This design was run with modified .lib files in place of the original ASAP7 PDK's. Gate delays, capacitances and power were changed (see the excerpt below), so these are not the results of the original ASAP7. The PDK's .lef, .gds and wire RC files are unchanged.

`src/rtl/control_fsm_pkg.sv`:
```
// Shared types, opcodes and select encodings for the multicycle control FSM.
// CTRL_TRAP_EN (optional) enables the TRAP state and sticky illegal flag.
package control_fsm_pkg;

    typedef enum logic [3:0] {
        S_FETCH,
        S_DECODE,
        S_MEMADR,
        S_MEMREAD,
        S_MEMWB,
        S_MEMWRITE,
        S_EXECR,
        S_EXECI,
        S_ALUWB,
        S_BRANCH,
        S_JAL,
        S_LUI,
        S_TRAP
    } state_t;

    localparam logic [6:0] OP_LOAD   = 7'b0000011;
    localparam logic [6:0] OP_STORE  = 7'b0100011;
    localparam logic [6:0] OP_RTYPE  = 7'b0110011;
    localparam logic [6:0] OP_ITYPE  = 7'b0010011;
    localparam logic [6:0] OP_BRANCH = 7'b1100011;
    localparam logic [6:0] OP_JAL    = 7'b1101111;
    localparam logic [6:0] OP_LUI    = 7'b0110111;

    typedef enum logic [2:0] {
        ALU_ADD = 3'b000,
        ALU_SUB = 3'b001,
        ALU_AND = 3'b010,
        ALU_OR  = 3'b011,
        ALU_XOR = 3'b100,
        ALU_SLT = 3'b101,
        ALU_SRL = 3'b110,
        ALU_SRA = 3'b111
    } alu_ctl_t;

    typedef enum logic [2:0] {
        IMM_I = 3'b000,
        IMM_S = 3'b001,
        IMM_B = 3'b010,
        IMM_J = 3'b011,
        IMM_U = 3'b100
    } imm_src_t;

    localparam logic [1:0] SRCA_PC    = 2'b00;
    localparam logic [1:0] SRCA_OLDPC = 2'b01;
    localparam logic [1:0] SRCA_REG   = 2'b10;
    localparam logic [1:0] SRCA_ZERO  = 2'b11;

    localparam logic [1:0] SRCB_WDATA = 2'b00;
    localparam logic [1:0] SRCB_IMM   = 2'b01;
    localparam logic [1:0] SRCB_FOUR  = 2'b10;

    localparam logic [1:0] RES_ALUOUT    = 2'b00;
    localparam logic [1:0] RES_DATA      = 2'b01;
    localparam logic [1:0] RES_ALURESULT = 2'b10;

    typedef enum logic [1:0] {
        AOP_ADD   = 2'b00,
        AOP_SUB   = 2'b01,
        AOP_FUNCT = 2'b10
    } alu_op_t;

    typedef struct packed {
        logic       pc_write;
        logic       adr_src;
        logic       mem_write;
        logic       ir_write;
        logic       reg_write;
        logic [1:0] result_src;
        logic [1:0] alu_src_a;
        logic [1:0] alu_src_b;
        alu_op_t    alu_op;
    } ctrl_t;

    // Moore part of the output decode; unnamed fields stay zero.
    function automatic ctrl_t state_ctrl(state_t s);
        ctrl_t c;
        c = '0;
        unique case (s)
            S_FETCH: begin
                c.ir_write   = 1'b1;
                c.pc_write   = 1'b1;
                c.alu_src_a  = SRCA_PC;
                c.alu_src_b  = SRCB_FOUR;
                c.result_src = RES_ALURESULT;
            end
            S_DECODE: begin
                c.alu_src_a = SRCA_OLDPC;
                c.alu_src_b = SRCB_IMM;
            end
            S_MEMADR: begin
                c.alu_src_a = SRCA_REG;
                c.alu_src_b = SRCB_IMM;
            end
            S_MEMREAD: begin
                c.result_src = RES_ALUOUT;
                c.adr_src    = 1'b1;
            end
            S_MEMWB: begin
                c.result_src = RES_DATA;
                c.reg_write  = 1'b1;
            end
            S_MEMWRITE: begin
                c.result_src = RES_ALUOUT;
                c.adr_src    = 1'b1;
                c.mem_write  = 1'b1;
            end
            S_EXECR: begin
                c.alu_src_a = SRCA_REG;
                c.alu_src_b = SRCB_WDATA;
                c.alu_op    = AOP_FUNCT;
            end
            S_EXECI: begin
                c.alu_src_a = SRCA_REG;
                c.alu_src_b = SRCB_IMM;
                c.alu_op    = AOP_FUNCT;
            end
            S_ALUWB: begin
                c.result_src = RES_ALUOUT;
                c.reg_write  = 1'b1;
            end
            S_BRANCH: begin
                c.alu_src_a  = SRCA_REG;
                c.alu_src_b  = SRCB_WDATA;
                c.alu_op     = AOP_SUB;
                c.result_src = RES_ALUOUT;
            end
            S_JAL: begin
                c.alu_src_a  = SRCA_OLDPC;
                c.alu_src_b  = SRCB_FOUR;
                c.result_src = RES_ALUOUT;
                c.pc_write   = 1'b1;
            end
            S_LUI: begin
                c.alu_src_a = SRCA_ZERO;
                c.alu_src_b = SRCB_IMM;
            end
            default: c = '0;
        endcase
        return c;
    endfunction

    function automatic logic alu_legal(logic       op_5,
                                       logic [2:0] funct3,
                                       logic [6:0] funct7);
        logic f7_zero;
        logic f7_alt;
        logic ok;
        f7_zero = (funct7 == 7'b0000000);
        f7_alt  = (funct7 == 7'b0100000);
        unique case (funct3)
            3'b000:  ok = !op_5 || f7_zero || f7_alt;
            3'b101:  ok = f7_zero || f7_alt;
            3'b010,
            3'b100,
            3'b110,
            3'b111:  ok = !op_5 || f7_zero;
            default: ok = 1'b0;
        endcase
        return ok;
    endfunction

endpackage

```
`src/rtl/control_fsm_if.sv`:
```
// Instruction fields in, datapath strobes/selects out, for control_fsm.
// The illegal flag exists only when CTRL_TRAP_EN is defined.
interface control_fsm_if;

    logic [6:0]  op;
    logic [2:0]  funct3;
    logic [6:0]  funct7;
    logic        Zero;

    logic        PCWrite;
    logic        AdrSrc;
    logic        MemWrite;
    logic        IRWrite;
    logic        RegWrite;
    logic [1:0]  ResultSrc;
    logic [1:0]  ALUSrcA;
    logic [1:0]  ALUSrcB;
    logic [2:0]  ALUControl;
    logic [2:0]  ImmSrc;
    logic [31:0] instret;
`ifdef CTRL_TRAP_EN
    logic        illegal;

    modport master (
        input  op, funct3, funct7, Zero,
        output PCWrite, AdrSrc, MemWrite, IRWrite, RegWrite,
        output ResultSrc, ALUSrcA, ALUSrcB, ALUControl, ImmSrc,
        output instret, illegal
    );

    modport slave (
        output op, funct3, funct7, Zero,
        input  PCWrite, AdrSrc, MemWrite, IRWrite, RegWrite,
        input  ResultSrc, ALUSrcA, ALUSrcB, ALUControl, ImmSrc,
        input  instret, illegal
    );
`else
    modport master (
        input  op, funct3, funct7, Zero,
        output PCWrite, AdrSrc, MemWrite, IRWrite, RegWrite,
        output ResultSrc, ALUSrcA, ALUSrcB, ALUControl, ImmSrc,
        output instret
    );

    modport slave (
        output op, funct3, funct7, Zero,
        input  PCWrite, AdrSrc, MemWrite, IRWrite, RegWrite,
        input  ResultSrc, ALUSrcA, ALUSrcB, ALUControl, ImmSrc,
        input  instret
    );
`endif

endinterface

```
`src/rtl/control_fsm_alu_decoder.sv`:
```
// Combinational ALUControl decode from ALUOp class and instruction fields.
module alu_decoder
    import control_fsm_pkg::*;
(
    input  alu_op_t    alu_op,
    input  logic [2:0] funct3,
    input  logic       funct7_5,
    input  logic       op_5,
    output alu_ctl_t   alu_control
);

    always_comb begin
        alu_control = ALU_ADD;
        unique case (alu_op)
            AOP_SUB: alu_control = ALU_SUB;
            AOP_FUNCT: begin
                unique case (funct3)
                    // funct7[5] on an I-type add is immediate data, not sub
                    3'b000: begin
                        if (op_5 && funct7_5) alu_control = ALU_SUB;
                        else                  alu_control = ALU_ADD;
                    end
                    3'b010: alu_control = ALU_SLT;
                    3'b100: alu_control = ALU_XOR;
                    3'b101: begin
                        if (funct7_5) alu_control = ALU_SRA;
                        else          alu_control = ALU_SRL;
                    end
                    3'b110: alu_control = ALU_OR;
                    3'b111: alu_control = ALU_AND;
                    default: alu_control = ALU_ADD;
                endcase
            end
            default: alu_control = ALU_ADD;
        endcase
    end

endmodule

```
`src/rtl/control_fsm.sv`:
```
// Multicycle RV32 control FSM with registered Moore strobes and instret.
// CTRL_TRAP_EN: illegal instructions lock in TRAP and raise illegal.
module control_fsm
    import control_fsm_pkg::*;
(
    input  logic         clk,
    input  logic         resetn,
    control_fsm_if.master bus
);

`ifdef CTRL_TRAP_EN
    localparam state_t ILL_ST = S_TRAP;
`else
    localparam state_t ILL_ST = S_FETCH;
`endif

    state_t      state;
    state_t      nxt;
    ctrl_t       ctrl;
    logic        run;
    logic        legal;
    logic        retire;
    logic        br_take;
    logic [31:0] instret;
    imm_src_t    imm_src;
    alu_ctl_t    alu_ctl;
`ifdef CTRL_TRAP_EN
    logic        illegal;
`endif

    assign legal  = alu_legal(bus.op[5], bus.funct3, bus.funct7);
    assign retire = (state == S_MEMWB) || (state == S_MEMWRITE) ||
                    (state == S_ALUWB) || (state == S_BRANCH);

    always_comb begin
        nxt = state;
        unique case (state)
            S_FETCH: nxt = S_DECODE;
            S_DECODE: begin
                unique case (bus.op)
                    OP_LOAD,
                    OP_STORE:  nxt = S_MEMADR;
                    OP_RTYPE:  nxt = S_EXECR;
                    OP_ITYPE:  nxt = S_EXECI;
                    OP_BRANCH: nxt = S_BRANCH;
                    OP_JAL:    nxt = S_JAL;
                    OP_LUI:    nxt = S_LUI;
                    default:   nxt = ILL_ST;
                endcase
            end
            S_MEMADR: begin
                if (bus.op == OP_LOAD) nxt = S_MEMREAD;
                else                   nxt = S_MEMWRITE;
            end
            S_MEMREAD:  nxt = S_MEMWB;
            S_MEMWB:    nxt = S_FETCH;
            S_MEMWRITE: nxt = S_FETCH;
            S_EXECR,
            S_EXECI: begin
                if (legal) nxt = S_ALUWB;
                else       nxt = ILL_ST;
            end
            S_ALUWB:  nxt = S_FETCH;
            S_BRANCH: nxt = S_FETCH;
            S_JAL:    nxt = S_ALUWB;
            S_LUI:    nxt = S_ALUWB;
            S_TRAP:   nxt = S_TRAP;
            default:  nxt = S_FETCH;
        endcase
    end

    // run gates the first FETCH to the first clock after reset release
    always_ff @(posedge clk or negedge resetn) begin
        if (!resetn) begin
            state   <= S_FETCH;
            run     <= 1'b0;
            ctrl    <= '0;
            instret <= '0;
`ifdef CTRL_TRAP_EN
            illegal <= 1'b0;
`endif
        end else if (!run) begin
            run  <= 1'b1;
            ctrl <= state_ctrl(S_FETCH);
        end else begin
            state <= nxt;
            ctrl  <= state_ctrl(nxt);
            if (retire) instret <= instret + 32'd1;
`ifdef CTRL_TRAP_EN
            if (nxt == S_TRAP) illegal <= 1'b1;
`endif
        end
    end

    always_comb begin
        br_take = 1'b0;
        unique case (bus.funct3)
            3'b000:  br_take = bus.Zero;
            3'b001:  br_take = !bus.Zero;
            default: br_take = 1'b0;
        endcase
    end

    always_comb begin
        imm_src = IMM_I;
        unique case (state)
            S_DECODE: imm_src = IMM_B;
            S_MEMADR: begin
                if (bus.op == OP_STORE) imm_src = IMM_S;
                else                    imm_src = IMM_I;
            end
            S_LUI:   imm_src = IMM_U;
            default: imm_src = IMM_I;
        endcase
    end

    alu_decoder u_alu_dec (
        .alu_op      (ctrl.alu_op),
        .funct3      (bus.funct3),
        .funct7_5    (bus.funct7[5]),
        .op_5        (bus.op[5]),
        .alu_control (alu_ctl)
    );

    assign bus.PCWrite    = ctrl.pc_write ||
                            ((state == S_BRANCH) && br_take);
    assign bus.AdrSrc     = ctrl.adr_src;
    assign bus.MemWrite   = ctrl.mem_write;
    assign bus.IRWrite    = ctrl.ir_write;
    assign bus.RegWrite   = ctrl.reg_write;
    assign bus.ResultSrc  = ctrl.result_src;
    assign bus.ALUSrcA    = ctrl.alu_src_a;
    assign bus.ALUSrcB    = ctrl.alu_src_b;
    assign bus.ALUControl = alu_ctl;
    assign bus.ImmSrc     = imm_src;
    assign bus.instret    = instret;
`ifdef CTRL_TRAP_EN
    assign bus.illegal    = illegal;
`endif

endmodule
```
`src/flat_wrapper.sv`:
```
// flat-port wrapper written by rule: the top's interface ports become plain ports
module control_fsm_flat import control_fsm_pkg::*;
  (clk, resetn, bus_op, bus_funct3, bus_funct7, bus_Zero, bus_PCWrite, bus_AdrSrc, bus_MemWrite, bus_IRWrite, bus_RegWrite, bus_ResultSrc, bus_ALUSrcA, bus_ALUSrcB, bus_ALUControl, bus_ImmSrc, bus_instret);
  control_fsm_if bus_i ();
  input  logic clk;
  input  logic resetn;
  input wire logic [$bits(bus_i.op)-1:0] bus_op;
  input wire logic [$bits(bus_i.funct3)-1:0] bus_funct3;
  input wire logic [$bits(bus_i.funct7)-1:0] bus_funct7;
  input wire logic [$bits(bus_i.Zero)-1:0] bus_Zero;
  output wire logic [$bits(bus_i.PCWrite)-1:0] bus_PCWrite;
  output wire logic [$bits(bus_i.AdrSrc)-1:0] bus_AdrSrc;
  output wire logic [$bits(bus_i.MemWrite)-1:0] bus_MemWrite;
  output wire logic [$bits(bus_i.IRWrite)-1:0] bus_IRWrite;
  output wire logic [$bits(bus_i.RegWrite)-1:0] bus_RegWrite;
  output wire logic [$bits(bus_i.ResultSrc)-1:0] bus_ResultSrc;
  output wire logic [$bits(bus_i.ALUSrcA)-1:0] bus_ALUSrcA;
  output wire logic [$bits(bus_i.ALUSrcB)-1:0] bus_ALUSrcB;
  output wire logic [$bits(bus_i.ALUControl)-1:0] bus_ALUControl;
  output wire logic [$bits(bus_i.ImmSrc)-1:0] bus_ImmSrc;
  output wire logic [$bits(bus_i.instret)-1:0] bus_instret;
  assign bus_i.op = bus_op;
  assign bus_i.funct3 = bus_funct3;
  assign bus_i.funct7 = bus_funct7;
  assign bus_i.Zero = bus_Zero;
  assign bus_PCWrite = bus_i.PCWrite;
  assign bus_AdrSrc = bus_i.AdrSrc;
  assign bus_MemWrite = bus_i.MemWrite;
  assign bus_IRWrite = bus_i.IRWrite;
  assign bus_RegWrite = bus_i.RegWrite;
  assign bus_ResultSrc = bus_i.ResultSrc;
  assign bus_ALUSrcA = bus_i.ALUSrcA;
  assign bus_ALUSrcB = bus_i.ALUSrcB;
  assign bus_ALUControl = bus_i.ALUControl;
  assign bus_ImmSrc = bus_i.ImmSrc;
  assign bus_instret = bus_i.instret;
  control_fsm u_core (.clk(clk), .resetn(resetn), .bus(bus_i));
endmodule
```
`config.mk`:
```
export PLATFORM = asap7
export DESIGN_NAME = control_fsm_flat
export DESIGN_NICKNAME = d
export VERILOG_FILES = /design/src/rtl/control_fsm_pkg.sv /design/src/rtl/control_fsm_if.sv /design/src/rtl/control_fsm_alu_decoder.sv /design/src/rtl/control_fsm.sv /design/src/flat_wrapper.sv
export SDC_FILE = /design/constraint.sdc
export NUM_CORES = 1
export LEC_CHECK = 0
export BC_NLDM_LIB_FILES = /design/modified/asap7sc7p5t_AO_RVT_FF_nldm_211120.lib /design/modified/asap7sc7p5t_INVBUF_RVT_FF_nldm_220122.lib /design/modified/asap7sc7p5t_OA_RVT_FF_nldm_211120.lib /design/modified/asap7sc7p5t_SIMPLE_RVT_FF_nldm_211120.lib /design/modified/asap7sc7p5t_SEQ_RVT_FF_nldm_220123.lib
export BUFFER_PORTS_ARGS = -buffer_cell BUFx2_ASAP7_75t_R
export CORE_UTILIZATION = 40
export CORNER = BC
export DETAILED_ROUTE_END_ITERATION = 6
export GPL_TIMING_DRIVEN = 0
export HOLD_SLACK_MARGIN = 3.0
export PLACE_DENSITY = 0.7
export SLEW_MARGIN = 20
export SYNTH_ARGS = -nofsm -noshare
export SYNTH_HDL_FRONTEND = slang
export SYNTH_HIERARCHICAL = 1
export SYNTH_MINIMUM_KEEP_SIZE = 0
export SYNTH_SLANG_ARGS = --single-unit
```
`constraint.sdc`:
```
# times in ps, capacitances in fF
create_clock -name clk -period 790 [get_ports clk]
set_input_delay 118.5 -clock clk [delete_from_list [all_inputs] [get_ports clk]]
set_output_delay 118.5 -clock clk [all_outputs]
set_load 2 [all_outputs]
```
`asap7_excerpts/config.mk`:
```
# Excerpt of asap7/config.mk
# A value set with ?= is a default, which the design's own settings replace.
export DONT_USE_CELLS          = *x1p*_ASAP7* *xp*_ASAP7*
export DONT_USE_CELLS          += SDF* ICG*
export MIN_ROUTING_LAYER       ?= M2
export MIN_CLK_ROUTING_LAYER   ?= M4
export MAX_ROUTING_LAYER       ?= M7
```
`asap7_excerpts/tech.lef`:
```
# Excerpt of asap7/lef/asap7_tech_1x_201209.lef
LAYER M1
  TYPE ROUTING ;
  DIRECTION VERTICAL ;
  PITCH 0.036 ;
  WIDTH 0.018 ;
END M1
LAYER M2
  TYPE ROUTING ;
  DIRECTION HORIZONTAL ;
  WIDTH 0.018 ;
  PITCH 0.045 0.036 ;
END M2
LAYER M3
  TYPE ROUTING ;
  DIRECTION VERTICAL ;
  PITCH 0.036 ;
  WIDTH 0.018 ;
END M3
LAYER M4
  TYPE ROUTING ;
  DIRECTION HORIZONTAL ;
  PITCH 0.048 ;
  WIDTH 0.024 ;
END M4
LAYER M5
  TYPE ROUTING ;
  DIRECTION VERTICAL ;
  PITCH 0.048 ;
  WIDTH 0.024 ;
END M5
LAYER M6
  TYPE ROUTING ;
  DIRECTION HORIZONTAL ;
  PITCH 0.064 ;
  WIDTH 0.032 ;
END M6
LAYER M7
  TYPE ROUTING ;
  DIRECTION VERTICAL ;
  PITCH 0.064 ;
  WIDTH 0.032 ;
  TYPE ROUTING ;
  DIRECTION VERTICAL ;
END M7
# Excerpt of asap7/lef/asap7sc7p5t_28_R_1x_220121a.lef
SITE asap7sc7p5t
  CLASS CORE ;
  SIZE 0.054 BY 0.270 ;
END asap7sc7p5t
```
`asap7_excerpts/setRC.tcl`:
```
# Excerpt of asap7/setRC.tcl
# Resistance in kohm and capacitance in fF, per um of wire. Final timing uses extracted values instead.
set_layer_rc -layer M2 -resistance 4.62311E-02 -capacitance 1.84542E-01
set_layer_rc -layer M3 -resistance 3.63251E-02 -capacitance 1.53955E-01
set_layer_rc -layer M4 -resistance 2.03083E-02 -capacitance 1.89434E-01
set_layer_rc -layer M5 -resistance 1.93005E-02 -capacitance 1.71593E-01
set_layer_rc -layer M6 -resistance 1.18619E-02 -capacitance 1.76146E-01
set_layer_rc -layer M7 -resistance 1.25311E-02 -capacitance 1.47030E-01
set_wire_rc -signal -resistance 3.23151E-02 -capacitance 1.73323E-01
set_wire_rc -clock -resistance 5.13971E-02 -capacitance 1.44549E-01
```
`asap7_excerpts/modified/cells.lib`:
```
/* Modified .lib (not the original ASAP7 values) */
/* An excerpt, not the whole library; the values are the modified ones that the flow read. Cells:
   for some kinds of gate, the type with the most total area after synthesis of run 1. It also
   covers part of the worst setup path after synthesis of run 1. Some of that path's arcs have their
   delay table, with only the index points near the path's slews and loads. The other tables are
   samples, cut to their first index points. All files have the units and conditions of the first.
   Other cells, attributes and tables are omitted. */
/* /design/modified/asap7sc7p5t_AO_RVT_FF_nldm_211120.lib (modified) */
library (asap7sc7p5t_AO_RVT_FF_nldm_211120) {
  delay_model : table_lookup;
  capacitive_load_unit (1,ff);
  leakage_power_unit : "1pW";
  time_unit : "1ps";
  voltage_unit : "1V";
  nom_voltage : 0.77;
  lu_table_template (delay_template_7x7_x1) {
    variable_1 : input_net_transition;
    variable_2 : total_output_net_capacitance;
  }
  cell (AOI21x1_ASAP7_75t_R) {
    area : 0.11664;
    leakage_power () {
      value : 60.5944;
    }
    pin (Y) {
      direction : output;
      function : "(!A1 * !B) + (!A2 * !B)";
      max_capacitance : 23.04;
      timing () {
        related_pin : "A1";
        timing_sense : negative_unate;
        timing_type : combinational;
        cell_rise (delay_template_7x7_x1) {
          index_1 ("5, 10, 20");
          index_2 ("0.36, 0.72, 1.44");
          values ( \
            "8.71348, 10.2264, 13.109", \
            "10.0862, 11.7681, 14.7006", \
            "11.9643, 13.9009, 17.3584" \
          );
        }
      }
    }
    pin (A1) {
      direction : input;
      capacitance : 1.43816;
    }
    pin (A2) {
      direction : input;
      capacitance : 1.26413;
    }
    pin (B) {
      direction : input;
      capacitance : 1.44028;
    }
  }
}
/* /design/modified/asap7sc7p5t_INVBUF_RVT_FF_nldm_220122.lib (modified) */
library (asap7sc7p5t_INVBUF_RVT_FF_nldm_211120) {
  lu_table_template (delay_template_7x7_x1) {
    variable_1 : input_net_transition;
    variable_2 : total_output_net_capacitance;
  }
  power_lut_template (power_template_7x7_x1) {
    variable_1 : input_transition_time;
    variable_2 : total_output_net_capacitance;
  }
  cell (BUFx2_ASAP7_75t_R) {
    area : 0.0729;
    leakage_power () {
      value : 49.5778;
    }
    pin (Y) {
      direction : output;
      function : "A";
      max_capacitance : 92.16;
      timing () {
        related_pin : "A";
        timing_sense : positive_unate;
        timing_type : combinational;
        cell_rise (delay_template_7x7_x1) {
          index_1 ("5, 10");
          index_2 ("1.44, 2.88");
          values ( \
            "11.293, 13.3283", \
            "12.65, 14.6801" \
          );
        }
      }
    }
    pin (A) {
      direction : input;
      capacitance : 0.698221;
    }
  }
  cell (INVx1_ASAP7_75t_R) {
    area : 0.04374;
    leakage_power () {
      value : 23.1575;
    }
    pin (Y) {
      direction : output;
      function : "!A";
      max_capacitance : 46.08;
      timing () {
        related_pin : "A";
        timing_sense : negative_unate;
        timing_type : combinational;
        cell_rise (delay_template_7x7_x1) {
          index_1 ("5, 10");
          index_2 ("1.44, 2.88");
          values ( \
            "8.66876, 13.3451", \
            "10.7023, 15.3576" \
          );
        }
      }
      internal_power () {
        related_pin : "A";
        rise_power (power_template_7x7_x1) {
          index_1 ("5, 10");
          index_2 ("0.72, 1.44");
          values ( \
            "0.157675, 0.162391", \
            "0.151814, 0.154652" \
          );
        }
      }
    }
    pin (A) {
      direction : input;
      capacitance : 0.909342;
    }
  }
}
/* /design/modified/asap7sc7p5t_OA_RVT_FF_nldm_211120.lib (modified) */
library (asap7sc7p5t_OA_RVT_FF_nldm_211120) {
  lu_table_template (delay_template_7x7_x1) {
    variable_1 : input_net_transition;
    variable_2 : total_output_net_capacitance;
  }
  cell (OAI21x1_ASAP7_75t_R) {
    area : 0.11664;
    leakage_power () {
      value : 69.5967;
    }
    pin (Y) {
      direction : output;
      function : "(!A1 * !A2) + (!B)";
      max_capacitance : 46.08;
      timing () {
        related_pin : "A1";
        timing_sense : negative_unate;
        timing_type : combinational;
        cell_rise (delay_template_7x7_x1) {
          index_1 ("5, 10");
          index_2 ("0.72, 1.44");
          values ( \
            "6.17552, 7.72743", \
            "7.39491, 8.92247" \
          );
        }
      }
    }
    pin (A1) {
      direction : input;
      capacitance : 1.43748;
    }
    pin (A2) {
      direction : input;
      capacitance : 1.25155;
    }
    pin (B) {
      direction : input;
      capacitance : 1.59951;
    }
  }
}
/* /design/modified/asap7sc7p5t_SIMPLE_RVT_FF_nldm_211120.lib (modified) */
library (asap7sc7p5t_SIMPLE_RVT_FF_nldm_250407) {
  lu_table_template (delay_template_7x7) {
    variable_1 : input_net_transition;
    variable_2 : total_output_net_capacitance;
  }
  power_lut_template (power_template_7x7) {
    variable_1 : input_transition_time;
    variable_2 : total_output_net_capacitance;
  }
  cell (AND2x2_ASAP7_75t_R) {
    area : 0.08748;
    cell_leakage_power : 56.6615;
    leakage_power () {
      value : 56.6615;
    }
    pin (Y) {
      direction : output;
      function : "(A * B)";
      max_capacitance : 92.16;
    }
    pin (A) {
      direction : input;
      capacitance : 0.757806;
    }
    pin (B) {
      direction : input;
      capacitance : 0.773195;
    }
  }
  cell (AND4x1_ASAP7_75t_R) {
    area : 0.10206;
    pin (Y) {
      direction : output;
      function : "(A * B * C * D)";
      max_capacitance : 46.08;
      timing () {
        related_pin : "C";
        timing_sense : positive_unate;
        timing_type : combinational;
        cell_rise (delay_template_7x7) {
          index_1 ("20, 40");
          index_2 ("1.44, 2.88");
          values ( \
            "25.5083, 30.1933", \
            "27.7306, 32.5203" \
          );
        }
      }
    }
    pin (A) {
      direction : input;
      capacitance : 0.881171;
    }
    pin (B) {
      direction : input;
      capacitance : 0.822571;
    }
    pin (C) {
      direction : input;
      capacitance : 0.820229;
    }
    pin (D) {
      direction : input;
      capacitance : 0.844275;
    }
  }
  cell (AND5x1_ASAP7_75t_R) {
    area : 0.11664;
    pin (Y) {
      direction : output;
      function : "(A * B * C * D * E)";
      max_capacitance : 368.64;
      timing () {
        related_pin : "E";
        timing_sense : positive_unate;
        timing_type : combinational;
        cell_rise (delay_template_7x7) {
          index_1 ("5, 10, 20");
          index_2 ("5.76, 11.52");
          values ( \
            "41.9601, 57.3958", \
            "42.5803, 58.0145", \
            "43.562, 58.9955" \
          );
        }
      }
    }
    pin (A) {
      direction : input;
      capacitance : 0.758147;
    }
    pin (B) {
      direction : input;
      capacitance : 0.698192;
    }
    pin (C) {
      direction : input;
      capacitance : 0.696299;
    }
    pin (D) {
      direction : input;
      capacitance : 0.695867;
    }
    pin (E) {
      direction : input;
      capacitance : 0.750943;
    }
  }
  cell (NAND2x1_ASAP7_75t_R) {
    area : 0.08748;
    cell_leakage_power : 30.6696;
    leakage_power () {
      value : 30.6696;
    }
    pin (Y) {
      direction : output;
      function : "(!A) + (!B)";
      max_capacitance : 46.08;
      timing () {
        related_pin : "A";
        timing_sense : negative_unate;
        timing_type : combinational;
        cell_rise (delay_template_7x7) {
          index_1 ("5, 10, 20");
          index_2 ("0.72, 1.44");
          values ( \
            "8.53043, 10.7329", \
            "10.3334, 12.549", \
            "13.5237, 16.16" \
          );
        }
      }
    }
    pin (A) {
      direction : input;
      capacitance : 1.3703;
    }
    pin (B) {
      direction : input;
      capacitance : 1.3723;
    }
  }
  cell (NOR2x1_ASAP7_75t_R) {
    area : 0.08748;
    cell_leakage_power : 22.9365;
    leakage_power () {
      value : 22.9365;
    }
    pin (Y) {
      direction : output;
      function : "(!A * !B)";
      max_capacitance : 46.08;
      timing () {
        related_pin : "A";
        timing_sense : negative_unate;
        timing_type : combinational;
        cell_rise (delay_template_7x7) {
          index_1 ("5, 10, 20");
          index_2 ("0.72, 1.44");
          values ( \
            "9.26698, 11.8471", \
            "10.9315, 13.594", \
            "13.076, 16.2504" \
          );
        }
      }
    }
    pin (A) {
      direction : input;
      capacitance : 1.44896;
    }
    pin (B) {
      direction : input;
      capacitance : 1.46857;
    }
  }
  cell (OR3x1_ASAP7_75t_R) {
    area : 0.08748;
    cell_leakage_power : 37.1314;
    leakage_power () {
      value : 37.1314;
    }
    pin (Y) {
      direction : output;
      function : "(A) + (B) + (C)";
      max_capacitance : 46.08;
      timing () {
        related_pin : "A";
        timing_sense : positive_unate;
        timing_type : combinational;
        cell_rise (delay_template_7x7) {
          index_1 ("5, 10");
          index_2 ("0.72, 1.44");
          values ( \
            "9.98553, 12.0661", \
            "11.3922, 13.4754" \
          );
        }
      }
    }
    pin (A) {
      direction : input;
      capacitance : 0.705991;
    }
    pin (B) {
      direction : input;
      capacitance : 0.662242;
    }
    pin (C) {
      direction : input;
      capacitance : 0.697969;
    }
  }
  cell (TIEHIx1_ASAP7_75t_R) {
    area : 0.04374;
    cell_leakage_power : 0.743768;
    leakage_power () {
      value : 0.743768;
    }
    pin (H) {
      direction : output;
      function : "1";
    }
  }
  cell (XNOR2x2_ASAP7_75t_R) {
    area : 0.16038;
    cell_leakage_power : 81.8135;
    leakage_power () {
      value : 81.8135;
    }
    pin (Y) {
      direction : output;
      function : "(A * B) + (!A * !B)";
      max_capacitance : 92.16;
      timing () {
        related_pin : "A";
        timing_sense : non_unate;
        timing_type : combinational;
        cell_rise (delay_template_7x7) {
          index_1 ("5, 10");
          index_2 ("1.44, 2.88");
          values ( \
            "16.5882, 18.4022", \
            "17.5126, 19.3308" \
          );
        }
      }
      internal_power () {
        related_pin : "B";
        rise_power (power_template_7x7) {
          index_1 ("5, 10");
          index_2 ("1.44, 2.88");
          values ( \
            "0.69188, 0.702799", \
            "0.685271, 0.695536" \
          );
        }
      }
    }
    pin (A) {
      direction : input;
      capacitance : 1.61254;
    }
    pin (B) {
      direction : input;
      capacitance : 1.51137;
    }
  }
}
/* /design/modified/asap7sc7p5t_SEQ_RVT_FF_nldm_220123.lib (modified) */
library (asap7sc7p5t_SEQ_RVT_FF_nldm_220123) {
  lu_table_template (delay_template_7x7) {
    variable_1 : input_net_transition;
    variable_2 : total_output_net_capacitance;
  }
  power_lut_template (passive_power_template_7x1) {
    variable_1 : input_transition_time;
  }
  cell (DFFASRHQNx1_ASAP7_75t_R) {
    area : 0.37908;
    leakage_power () {
      value : 102.962;
    }
    pin (QN) {
      direction : output;
      function : "IQN";
      max_capacitance : 46.08;
      timing () {
        related_pin : "CLK";
        timing_sense : non_unate;
        timing_type : rising_edge;
        cell_rise (delay_template_7x7) {
          index_1 ("5, 10, 20");
          index_2 ("0.72, 1.44, 2.88");
          values ( \
            "40.6383, 44.5234, 50.9359", \
            "42.3049, 46.2011, 52.6167", \
            "45.2835, 49.1801, 55.5952" \
          );
        }
      }
    }
    pin (CLK) {
      direction : input;
      capacitance : 0.649066;
      internal_power () {
        when : "(!D * !RESETN * !SETN * !QN)";
        rise_power (passive_power_template_7x1) {
          index_1 ("5, 10, 20");
          values ( \
            "0.190665, 0.187906, 0.185234" \
          );
        }
      }
    }
    pin (D) {
      direction : input;
      capacitance : 0.804223;
    }
    pin (RESETN) {
      direction : input;
      capacitance : 1.03575;
    }
    pin (SETN) {
      direction : input;
      capacitance : 1.50215;
    }
    ff (IQN,IQNN) {
      clear : "!SETN";
      clocked_on : "CLK";
      next_state : "!D";
      preset : "!RESETN";
    }
  }
}
```
The following results are with the modified .lib, not the original.
* Cells and area after synthesis of run 1, for the excerpt's cell types *
cells by type
  cell type                      count  area (µm²)
  DFFASRHQNx1                    48     18.196
  XNOR2x2                        23     3.689
  INVx1                          58     2.537
  OR3x1                          19     1.662
  OAI21x1                        10     1.166
  AND2x2                         13     1.137
  NAND2x1                        8      0.700
  NOR2x1                         7      0.612
  BUFx2                          8      0.583
  AND4x1                         5      0.510
  AOI21x1                        4      0.467
  AND5x1                         1      0.117
  TIEHIx1                        1      0.044
  types not in the excerpt (25)  77     8.646
  total                          282    40.066

* Slew, load and delay along the worst setup path after synthesis of run 1 *
No wires, ideal clock.

launch
  path type = input-to-output
  input arrival = 118.5 ps

arc by arc
  cell type  timing arc  transitions   input slew (ps)  output load (fF)  arc delay (ps)  output arrival (ps)
  INVx1      A -> Y      fall -> rise  0.0              1.57              7.1             125.6
  AND5x1     E -> Y      rise -> rise  12.4             3.67              37.2            162.8
  AND4x1     C -> Y      rise -> rise  28.2             2.00              28.3            191.0

end of the path
  arrival = 191.0 ps
  data required time = 671.5 ps
  setup slack = 480.5 ps

The following results are with the modified .lib, not the original.
==> metrics.txt, run 1 <==
# TYPE chip_impl_metric gauge
chip_impl_info{name="run_status",value="complete, no violations"} 1
chip_impl_metric{name="detail_route.wirelength.m2",unit="um"} 279
chip_impl_metric{name="power_density",unit="mW/mm^2"} 2970
chip_impl_metric{name="cp_max_fo",unit=""} 7
chip_impl_metric{name="cts.repair_timing.setup_buffer_count",unit=""} 0
chip_impl_metric{name="layout.area.seq",unit="um^2"} 18.2
chip_impl_metric{name="worstPathArrival",unit="ps"} 225
chip_impl_info{name="criticalPathCategory",value="primary input to output port"} 1
chip_impl_metric{name="total_vias_in_the_final_route",unit=""} 2768
chip_impl_info{name="kind_of_path_behind_the_tightest_hold_check",value="flip-flop to flip-flop"} 1
chip_impl_info{name="ys.flop_type",value="DFFASRHQNx1_ASAP7_75t_R"} 1
chip_impl_metric{name="insertion_delay",unit="ps"} 39
chip_impl_metric{name="clock-sinks",unit=""} 48
chip_impl_metric{name="syn_to_final_growth",unit="%"} 24.1
chip_impl_metric{name="p_int",unit="W"} 0.0000708
chip_impl_metric{name="floorplan.io_pins",unit=""} 69
chip_impl_info{name="worst_r2r_startpoint",value="u_core/bus.instret[2]"} 1
chip_impl_metric{name="die-height",unit="um"} 12.0
chip_impl_metric{name="route.detailed.wl_per_inst",unit="um"} 1.53
chip_impl_metric{name="count_of_final_hold_check_violations",unit=""} 0
chip_impl_metric{name="cts-buffers-inserted",unit=""} 5
chip_impl_metric{name="critical_path_required",unit="ps"} 672
chip_impl_metric{name="synth.yosys.warnings",unit=""} 34
chip_impl_metric{name="port_buffers",unit=""} 67
chip_impl_metric{name="detailedPlacementHpwl",unit="um"} 588
chip_impl_metric{name="dp_worst_setup_slack",unit="ps"} 447
chip_impl_metric{name="p_seq_share",unit="%"} 31.3
chip_impl_metric{name="grt_first_pass_wirelength",unit="um"} 1230
chip_impl_metric{name="clock_tree.htree_level_count",unit=""} 2
chip_impl_metric{name="total_negative_slack_for_setup_checks",unit="ps"} 0
chip_impl_metric{name="max-cap-violations",unit=""} 0
chip_impl_metric{name="p_leak",unit="nW"} 14.6
chip_impl_metric{name="r2r_setup_slack",unit="ps"} 500
chip_impl_metric{name="initialDrtViolationCount",unit=""} 60
chip_impl_metric{name="numPlacedInstances",unit=""} 469
chip_impl_metric{name="comb_power_share",unit="%"} 37.1
chip_impl_metric{name="route.final.wire_length",unit="um"} 728
chip_impl_metric{name="power_switching",unit="W"} 0.0000767
chip_impl_metric{name="gr-usage-all-layers",unit="%"} 6.22
chip_impl_metric{name="finClkSkew",unit="ps"} 3.91
chip_impl_metric{name="placement_rows",unit=""} 36
chip_impl_metric{name="max_fclk",unit="GHz"} 2.91
chip_impl_metric{name="synth_async_sr_flop_share",unit="%"} 100
chip_impl_metric{name="finish.net_count",unit=""} 424
chip_impl_metric{name="clockPowerShare",unit="%"} 31.6
chip_impl_metric{name="slew_violations",unit=""} 0
chip_impl_metric{name="dieArea",unit="um^2"} 144
chip_impl_info{name="root_buffer",value="BUFx2_ASAP7_75t_R"} 1
chip_impl_info{name="cts_tree",value="built"} 1
chip_impl_metric{name="starting_density",unit="%"} 41.5
chip_impl_metric{name="pin_count_of_the_biggest_net_entering_global_routing",unit=""} 49
chip_impl_info{name="cp-end-kind",value="output port"} 1
chip_impl_metric{name="remaining_drc_errors",unit=""} 0
chip_impl_info{name="cp-startpoint",value="bus_funct3[0]"} 1
chip_impl_metric{name="vias_per_cell",unit=""} 5.80
chip_impl_metric{name="cts.hold.buffers_added",unit=""} 0
chip_impl_metric{name="ys_seq_area_share",unit="%"} 45.4
chip_impl_metric{name="post_cts_resize_count",unit=""} 0
chip_impl_metric{name="total_power",unit="W"} 0.000148
chip_impl_metric{name="layoutNonFillerInstCount",unit=""} 477
chip_impl_metric{name="fin_ws",unit="ps"} 447
chip_impl_metric{name="worst_setup_hold_path_clk_slew",unit="ps"} 33
chip_impl_metric{name="sw_frac_of_total",unit="%"} 52.0
chip_impl_metric{name="core_region_area",unit="um^2"} 96.6
chip_impl_metric{name="route.m3.wl",unit="um"} 365
chip_impl_info{name="yosys-top-cells-count",value="INVx1_ASAP7_75t_R, DFFASRHQNx1_ASAP7_75t_R, XNOR2x2_ASAP7_75t_R"} 1
chip_impl_metric{name="globalRouteOverflowTotal",unit=""} 0
chip_impl_metric{name="drt_pass1_iterations",unit=""} 3
chip_impl_metric{name="post-route-period-util",unit="%"} 43.4
chip_impl_metric{name="layout_filler_cell_count",unit=""} 544
chip_impl_info{name="synth_area_leaders",value="DFFASRHQNx1_ASAP7_75t_R, XNOR2x2_ASAP7_75t_R, INVx1_ASAP7_75t_R, OR3x1_ASAP7_75t_R, OR4x1_ASAP7_75t_R"} 1
chip_impl_metric{name="detail-route-antenna-nets",unit=""} 0
chip_impl_metric{name="synth.lib_cells_used.distinct",unit=""} 38
chip_impl_info{name="yosysMostFrequentCell",value="INVx1_ASAP7_75t_R"} 1
chip_impl_metric{name="timing.slew.headroom",unit="%"} 47.0
chip_impl_metric{name="m4RoutedLength",unit="um"} 63
chip_impl_metric{name="ir_drop",unit="uV"} 855
chip_impl_metric{name="timing_worst_slew_pin_value",unit="ps"} 169
chip_impl_metric{name="gpl.final_weighted_congestion",unit=""} 0.520
chip_impl_metric{name="grt_pass1_vias",unit=""} 2777
chip_impl_metric{name="syn-cell-area",unit="um^2"} 40.1
chip_impl_metric{name="period_needed",unit="ps"} 343
chip_impl_metric{name="antennaDiodeCount",unit=""} 0
chip_impl_info{name="grt_setup_unrepaired",value="no"} 1
chip_impl_metric{name="synth_top_cell_area_share",unit="%"} 45.4
chip_impl_metric{name="yosys_register_bits",unit=""} 48
chip_impl_metric{name="die_w",unit="um"} 12.0
chip_impl_info{name="yosysTopAreaCell",value="DFFASRHQNx1_ASAP7_75t_R"} 1
chip_impl_metric{name="area_of_the_multi_input_gates",unit="um^2"} 18.1
chip_impl_metric{name="final_layout_size_suffix_gt1_share",unit="%"} 38.8
chip_impl_metric{name="syn_area_per_cell",unit="um^2"} 0.142
chip_impl_metric{name="syn_inst",unit=""} 282
chip_impl_metric{name="final_setup_vio_count",unit=""} 0
chip_impl_info{name="hold_start",value="u_core/bus.instret[31]"} 1
chip_impl_info{name="timing.critical_path.from_type",value="primary input"} 1
chip_impl_metric{name="ctsLongestPathBuffers",unit=""} 2
logic make-up after synthesis:
logic type             after synthesis  synth area share [%]
AND/OR/NAND/NOR                     96                  23.0
AO/OA/AOI/OAI                       36                  10.9
buffers and inverters               73                  9.24
other                                1                 0.109
XOR/XNOR                            28                  11.4
flip-flops                          48                  45.4
power by group through the flow:
stage | Sequential (W) | Combinational, W | Clock [W]
2_1_floorplan | 0.0000462 | 0.0000389 | 0
3_3_place_gp | 0.0000470 | 0.0000546 | 0
3_5_place_dp | 0.0000472 | 0.0000551 | 0
4_1_cts | 0.0000462 | 0.0000551 | 0.0000478
5_1_grt | 0.0000467 | 0.0000577 | 0.0000495
6_report | 0.0000461 | 0.0000548 | 0.0000466
routing by layer:
metal  share of wire (%)  global-route usage [%]  up-vias
M5                   2.6                    1.40        0
M3                    50                    13.0      133
M1                     -                       -     1100
M6                     0                       0        0
M2                    38                    13.3     1509
M7                     0                       0        -
M4                   8.7                    2.61       26
stage by stage:
| step | hold slack [ps] | area (um^2) | utilization, % |
|---|---|---|---|
| 2_1_floorplan | 53.4 | 42.2 | - |
| 3_3_place_gp | 49.8 | 49.1 | 50.9 |
| 3_5_place_dp | 50.7 | 49.1 | 50.9 |
| 4_1_cts | 51.0 | 49.7 | 51.5 |
| 5_1_grt | 52.2 | 49.7 | 51.5 |
| 6_report | 50.4 | 49.7 | 51.5 |
flip-flops by register name, summed over array words and instances (netlist names):
register and flops:
u_core/run 1, u_core/bus.AdrSrc 1, u_core/bus.ALUSrcB 2, u_core/bus.instret 32, u_core/bus.RegWrite 1, u_core/state 4, u_core/bus.ResultSrc 1, u_core/bus.MemWrite 1
u_core/bus.IRWrite 1, u_core/bus.ALUSrcA 2, u_core/ctrl 2
path summary, 6_finish.rpt:
kind	endpoint	cells past startpoint
worst max-delay path	bus_ALUControl[0]	5
worst max register to register	u_core/bus.instret[31]	7
worst min register to register	u_core/bus.instret[31]	2
worst min-delay path	u_core/bus.instret[31]	2
max in group asynchronous	u_core/bus.instret[4]	1
min in group asynchronous	u_core/bus.instret[29]	1
layout make-up:
class                           count  share of cell area (%)
Buffer                             12                    1.99
Tap cell                           72                    4.22
Multi-Input combinational cell    160                    36.5
Clock buffer                        6                   0.880
Clock inverter                      2                   0.264
Timing Repair Buffer               67                    9.82
Inverter                           61                    5.45
Tie cell                           49                    4.31
Sequential cell                    48                    36.6
cell usage in the layout (no fill, tap or decap), types with 2 or more instances in the layout:
cell type	synthesis	final
AND2x2_ASAP7_75t_R	13	13
OR3x1_ASAP7_75t_R	19	19
AND3x1_ASAP7_75t_R	10	10
XNOR2x1_ASAP7_75t_R	4	4
OR2x2_ASAP7_75t_R	6	6
OAI21x1_ASAP7_75t_R	10	10
OR4x1_ASAP7_75t_R	12	12
INVx1_ASAP7_75t_R	58	58
BUFx2_ASAP7_75t_R	8	81
DFFASRHQNx1_ASAP7_75t_R	48	48
BUFx3_ASAP7_75t_R	2	2
OR3x2_ASAP7_75t_R	3	3
NAND3x1_ASAP7_75t_R	2	2
TIEHIx1_ASAP7_75t_R	1	49
OR4x2_ASAP7_75t_R	2	2
INVx2_ASAP7_75t_R	3	4
AO21x1_ASAP7_75t_R	5	5
OA21x2_ASAP7_75t_R	9	9
NOR2x1_ASAP7_75t_R	7	7
OR5x1_ASAP7_75t_R	4	4
BUFx4f_ASAP7_75t_R	2	2
NAND2x1_ASAP7_75t_R	8	8
AND4x1_ASAP7_75t_R	5	5
XNOR2x2_ASAP7_75t_R	23	23
AOI21x1_ASAP7_75t_R	4	4
OA211x2_ASAP7_75t_R	2	2
critical path, stage by stage:
cell and delay (ps):
BUFx2_ASAP7_75t_R 20, NOR2x2_ASAP7_75t_R 17, AO32x1_ASAP7_75t_R 40, OA31x2_ASAP7_75t_R 16, BUFx2_ASAP7_75t_R 13
(Power assumes the default switching activity.)
==> inputs of run 2 (changes only) <==
- ABC_AREA: not set -> 1
- PLACE_DENSITY: 0.7 -> 0.69
- clock period: 790 -> 350 ps (I/O delays scaled with it)
The following results are with the modified .lib, not the original.
==> run 2 against run 1 <==
Net effect:
- non-clock buffer count is the same
- wire length rose by 18%
- final cell count rose by 16%
- sequential power rose by 150%
- critical path type is now flip-flop to output port
- highest routed layer unchanged
- register-to-register slack worse by 400 ps
- first-iteration DRC count is 50% lower
- flip-flop and latch count stayed put
- combinational power rose to 4.1 times the previous value
- hold slack worse by 12 ps
- worst setup slack worse by 350 ps
- power grew to 3.2 times the previous value
==> metrics.txt, run 2 <==
# TYPE chip_impl_metric gauge
chip_impl_metric{name="finish.net_count",unit=""} 493
chip_impl_metric{name="pin_count_of_the_biggest_net_entering_global_routing",unit=""} 49
chip_impl_info{name="yosysMostFrequentCell",value="INVx1_ASAP7_75t_R"} 1
chip_impl_metric{name="dieArea",unit="um^2"} 165
chip_impl_metric{name="critPathMaxStageDelay",unit="ps"} 69
chip_impl_metric{name="remaining_drc_errors",unit=""} 0
chip_impl_metric{name="timing.slew.headroom",unit="%"} 44.2
chip_impl_metric{name="total_vias_in_the_final_route",unit=""} 3305
chip_impl_metric{name="starting_density",unit="%"} 41.3
chip_impl_metric{name="p_int",unit="W"} 0.000220
chip_impl_info{name="most-common-layout-cells",value="BUFx2_ASAP7_75t_R, INVx1_ASAP7_75t_R, TIEHIx1_ASAP7_75t_R, DFFASRHQNx1_ASAP7_75t_R, NAND2x1_ASAP7_75t_R"} 1
chip_impl_info{name="cts_tree",value="built"} 1
chip_impl_metric{name="total_negative_slack_for_setup_checks",unit="ps"} 0
chip_impl_metric{name="die-height",unit="um"} 12.8
chip_impl_metric{name="cp_max_fo",unit=""} 5
chip_impl_metric{name="dpl-instance-area",unit="um^2"} 56.2
chip_impl_metric{name="finClkSkew",unit="ps"} 3.77
chip_impl_metric{name="ys_seq_area_share",unit="%"} 38.8
chip_impl_metric{name="placement_rows",unit=""} 39
chip_impl_metric{name="synth.lib_cells_used.distinct",unit=""} 37
chip_impl_metric{name="route.final.wire_length",unit="um"} 859
chip_impl_metric{name="max_fclk",unit="GHz"} 3.90
chip_impl_metric{name="gpl.final_weighted_congestion",unit=""} 0.524
chip_impl_metric{name="p_leak",unit="nW"} 18.0
chip_impl_metric{name="worstPathArrival",unit="ps"} 204
chip_impl_metric{name="route.detailed.wl_per_inst",unit="um"} 1.56
chip_impl_metric{name="critical_path_required",unit="ps"} 298
chip_impl_metric{name="cts-buffers-inserted",unit=""} 5
chip_impl_info{name="cp-end-kind",value="output port"} 1
chip_impl_metric{name="syn_area_per_cell",unit="um^2"} 0.134
chip_impl_metric{name="detailedPlacementHpwl",unit="um"} 698
chip_impl_metric{name="p_seq_share",unit="%"} 24.2
chip_impl_metric{name="sw_frac_of_total",unit="%"} 53.3
chip_impl_metric{name="power_density",unit="mW/mm^2"} 8250
chip_impl_metric{name="floorplan.io_pins",unit=""} 69
chip_impl_info{name="worst_r2r_startpoint",value="u_core/run"} 1
chip_impl_metric{name="grt_first_pass_wirelength",unit="um"} 1450
chip_impl_info{name="run_status",value="complete, no violations"} 1
chip_impl_metric{name="post-route-cell-area",unit="um^2"} 57.0
chip_impl_metric{name="detail-route-antenna-nets",unit=""} 0
chip_impl_info{name="kind_of_path_behind_the_tightest_hold_check",value="primary input to async pin"} 1
chip_impl_metric{name="clock-sinks",unit=""} 48
chip_impl_metric{name="ctsLongestPathBuffers",unit=""} 2
chip_impl_info{name="r2r_end",value="u_core/bus.instret[31]"} 1
chip_impl_info{name="ys.flop_type",value="DFFASRHQNx1_ASAP7_75t_R"} 1
chip_impl_metric{name="globalRouteOverflowTotal",unit=""} 0
chip_impl_metric{name="numPlacedInstances",unit=""} 544
chip_impl_metric{name="power_switching",unit="W"} 0.000251
chip_impl_info{name="layout_top_registers",value="u_core/bus.instret: 32 flops, u_core/state: 4 flops"} 1
chip_impl_metric{name="synth_top_cell_area_share",unit="%"} 38.8
chip_impl_info{name="criticalPathCategory",value="flip-flop to output port"} 1
chip_impl_metric{name="layoutNonFillerInstCount",unit=""} 552
chip_impl_metric{name="period_needed",unit="ps"} 256
chip_impl_metric{name="syn-cell-area",unit="um^2"} 46.9
chip_impl_metric{name="cts.repair_timing.setup_buffer_count",unit=""} 0
chip_impl_metric{name="gr-usage-all-layers",unit="%"} 6.61
chip_impl_info{name="root_buffer",value="BUFx4_ASAP7_75t_R"} 1
chip_impl_info{name="synth_area_leaders",value="DFFASRHQNx1_ASAP7_75t_R, XOR2x2_ASAP7_75t_R, INVx1_ASAP7_75t_R, NAND2x1_ASAP7_75t_R, AND3x1_ASAP7_75t_R"} 1
chip_impl_metric{name="count_of_final_hold_check_violations",unit=""} 0
chip_impl_info{name="mostFrequentLayoutCell",value="BUFx2_ASAP7_75t_R"} 1
chip_impl_metric{name="final_setup_vio_count",unit=""} 0
chip_impl_metric{name="core_region_area",unit="um^2"} 114
chip_impl_metric{name="yosys_register_bits",unit=""} 48
chip_impl_metric{name="antennaDiodeCount",unit=""} 0
chip_impl_metric{name="r2r_setup_slack",unit="ps"} 97
chip_impl_metric{name="worst_setup_hold_path_clk_slew",unit="ps"} 22
chip_impl_metric{name="final_layout_size_suffix_gt1_share",unit="%"} 40.3
chip_impl_metric{name="initialDrtViolationCount",unit=""} 30
chip_impl_metric{name="post_cts_resize_count",unit=""} 0
chip_impl_metric{name="max-cap-violations",unit=""} 0
chip_impl_metric{name="rr_worst_depth",unit=""} 7
chip_impl_info{name="yosysTopAreaCell",value="DFFASRHQNx1_ASAP7_75t_R"} 1
chip_impl_info{name="worst_path_dominant_cell_family",value="flip-flops"} 1
chip_impl_metric{name="vias_per_cell",unit=""} 5.99
chip_impl_metric{name="slew_violations",unit=""} 0
chip_impl_info{name="largest-register",value="u_core/bus.instret"} 1
chip_impl_metric{name="die_w",unit="um"} 12.8
chip_impl_metric{name="timing_worst_slew_pin_value",unit="ps"} 179
chip_impl_info{name="grt_setup_unrepaired",value="no"} 1
chip_impl_metric{name="cts.hold.buffers_added",unit=""} 0
chip_impl_info{name="crit_slowest_cell",value="DFFASRHQNx1_ASAP7_75t_R"} 1
chip_impl_metric{name="port_buffers",unit=""} 68
chip_impl_metric{name="syn_inst",unit=""} 350
chip_impl_info{name="path_common_cell",value="OAI21x1_ASAP7_75t_R"} 1
chip_impl_metric{name="clockPowerShare",unit="%"} 28.0
chip_impl_info{name="crit_path_cell_trace",value="INVx2 > AND2x4 > AND3x1 > OAI21x1 > OAI21x1 > BUFx2"} 1
chip_impl_metric{name="insertion_delay",unit="ps"} 42
chip_impl_metric{name="comb_power_share",unit="%"} 47.8
chip_impl_metric{name="number_of_flip_flops_under_the_largest_register_name",unit=""} 32
chip_impl_metric{name="syn_to_final_growth",unit="%"} 21.6
chip_impl_metric{name="synth.yosys.warnings",unit=""} 34
chip_impl_info{name="timing.critical_path.from_type",value="flip-flop"} 1
chip_impl_metric{name="clock_tree.htree_level_count",unit=""} 2
chip_impl_metric{name="ir_drop",unit="uV"} 5040
chip_impl_metric{name="drt_pass1_iterations",unit=""} 4
chip_impl_metric{name="critPathBufInv",unit=""} 2
chip_impl_metric{name="post-route-period-util",unit="%"} 73.3
chip_impl_info{name="yosys-top-cells-count",value="INVx1_ASAP7_75t_R, DFFASRHQNx1_ASAP7_75t_R, NAND2x1_ASAP7_75t_R"} 1
chip_impl_metric{name="fin_hold_ws",unit="ps"} 38.6
chip_impl_metric{name="synth_async_sr_flop_share",unit="%"} 100
chip_impl_metric{name="grt_pass1_vias",unit=""} 3211
==> run 2: how the worst max path moves through the flow <==
| stage | to | cells after the start | start |
|---|---|---|---|
| 2_1_floorplan | u_core/bus.instret[31] | 7 | u_core/run |
| 3_3_place_gp | u_core/bus.instret[31] | 7 | u_core/run |
| 3_5_place_dp | u_core/bus.instret[31] | 7 | u_core/run |
| 4_1_cts | bus_PCWrite | 6 | u_core/state[0] |
| 5_1_grt | bus_PCWrite | 6 | u_core/state[0] |
| 6_report | bus_PCWrite | 6 | u_core/state[0] |
==> run 2: cell type report <==
cell class | count | area, um^2
sequential | 48 | 18.2
timing repair buffer | 68 | 4.96
inverter | 69 | 3.25
multi-input combinational | 221 | 24.4
clock buffer | 5 | 0.510
fill | 627 | 56.7
buffer | 11 | 0.991
tap | 78 | 2.27
tie | 49 | 2.14
clock inverter | 3 | 0.277
==> run 2: logic make-up after synthesis <==
group / Yosys count / synth area share, %
other cells: 1 / 0.0932
flops: 48 / 38.8
xor+xnor: 24 / 8.20
buf+inv: 80 / 9.04
simple gates: 146 / 32.0
compound gates: 51 / 11.9
==> run 2: through the flow <==
step / power [W] / setup WS [ps] / util [%]
floorplan: 0.000290 / 120 / -
global placement: 0.000339 / 107 / 49.5
detailed placement: 0.000342 / 105 / 49.5
CTS: 0.000474 / 93.2 / 50.2
global route: 0.000491 / 86.6 / 50.2
finish: 0.000471 / 93.6 / 50.2
==> run 2: routing by layer <==
metal | vias up | global-route usage [%] | routed length [um]
M1 | 1290 | - | -
M2 | 1819 | 15.2 | 342
M3 | 152 | 13.3 | 424
M4 | 44 | 1.70 | 60
M5 | 0 | 1.96 | 32
M6 | 0 | 0 | 0
M7 | - | 0 | 0
==> run 2: power groups by stage <==
stage	Combinational (W)	Sequential [W]	Clock, W
6_report	0.000225	0.000114	0.000132
4_1_cts	0.000226	0.000114	0.000134
3_3_place_gp	0.000223	0.000116	0
2_1_floorplan	0.000176	0.000114	0
5_1_grt	0.000236	0.000115	0.000139
3_5_place_dp	0.000225	0.000117	0
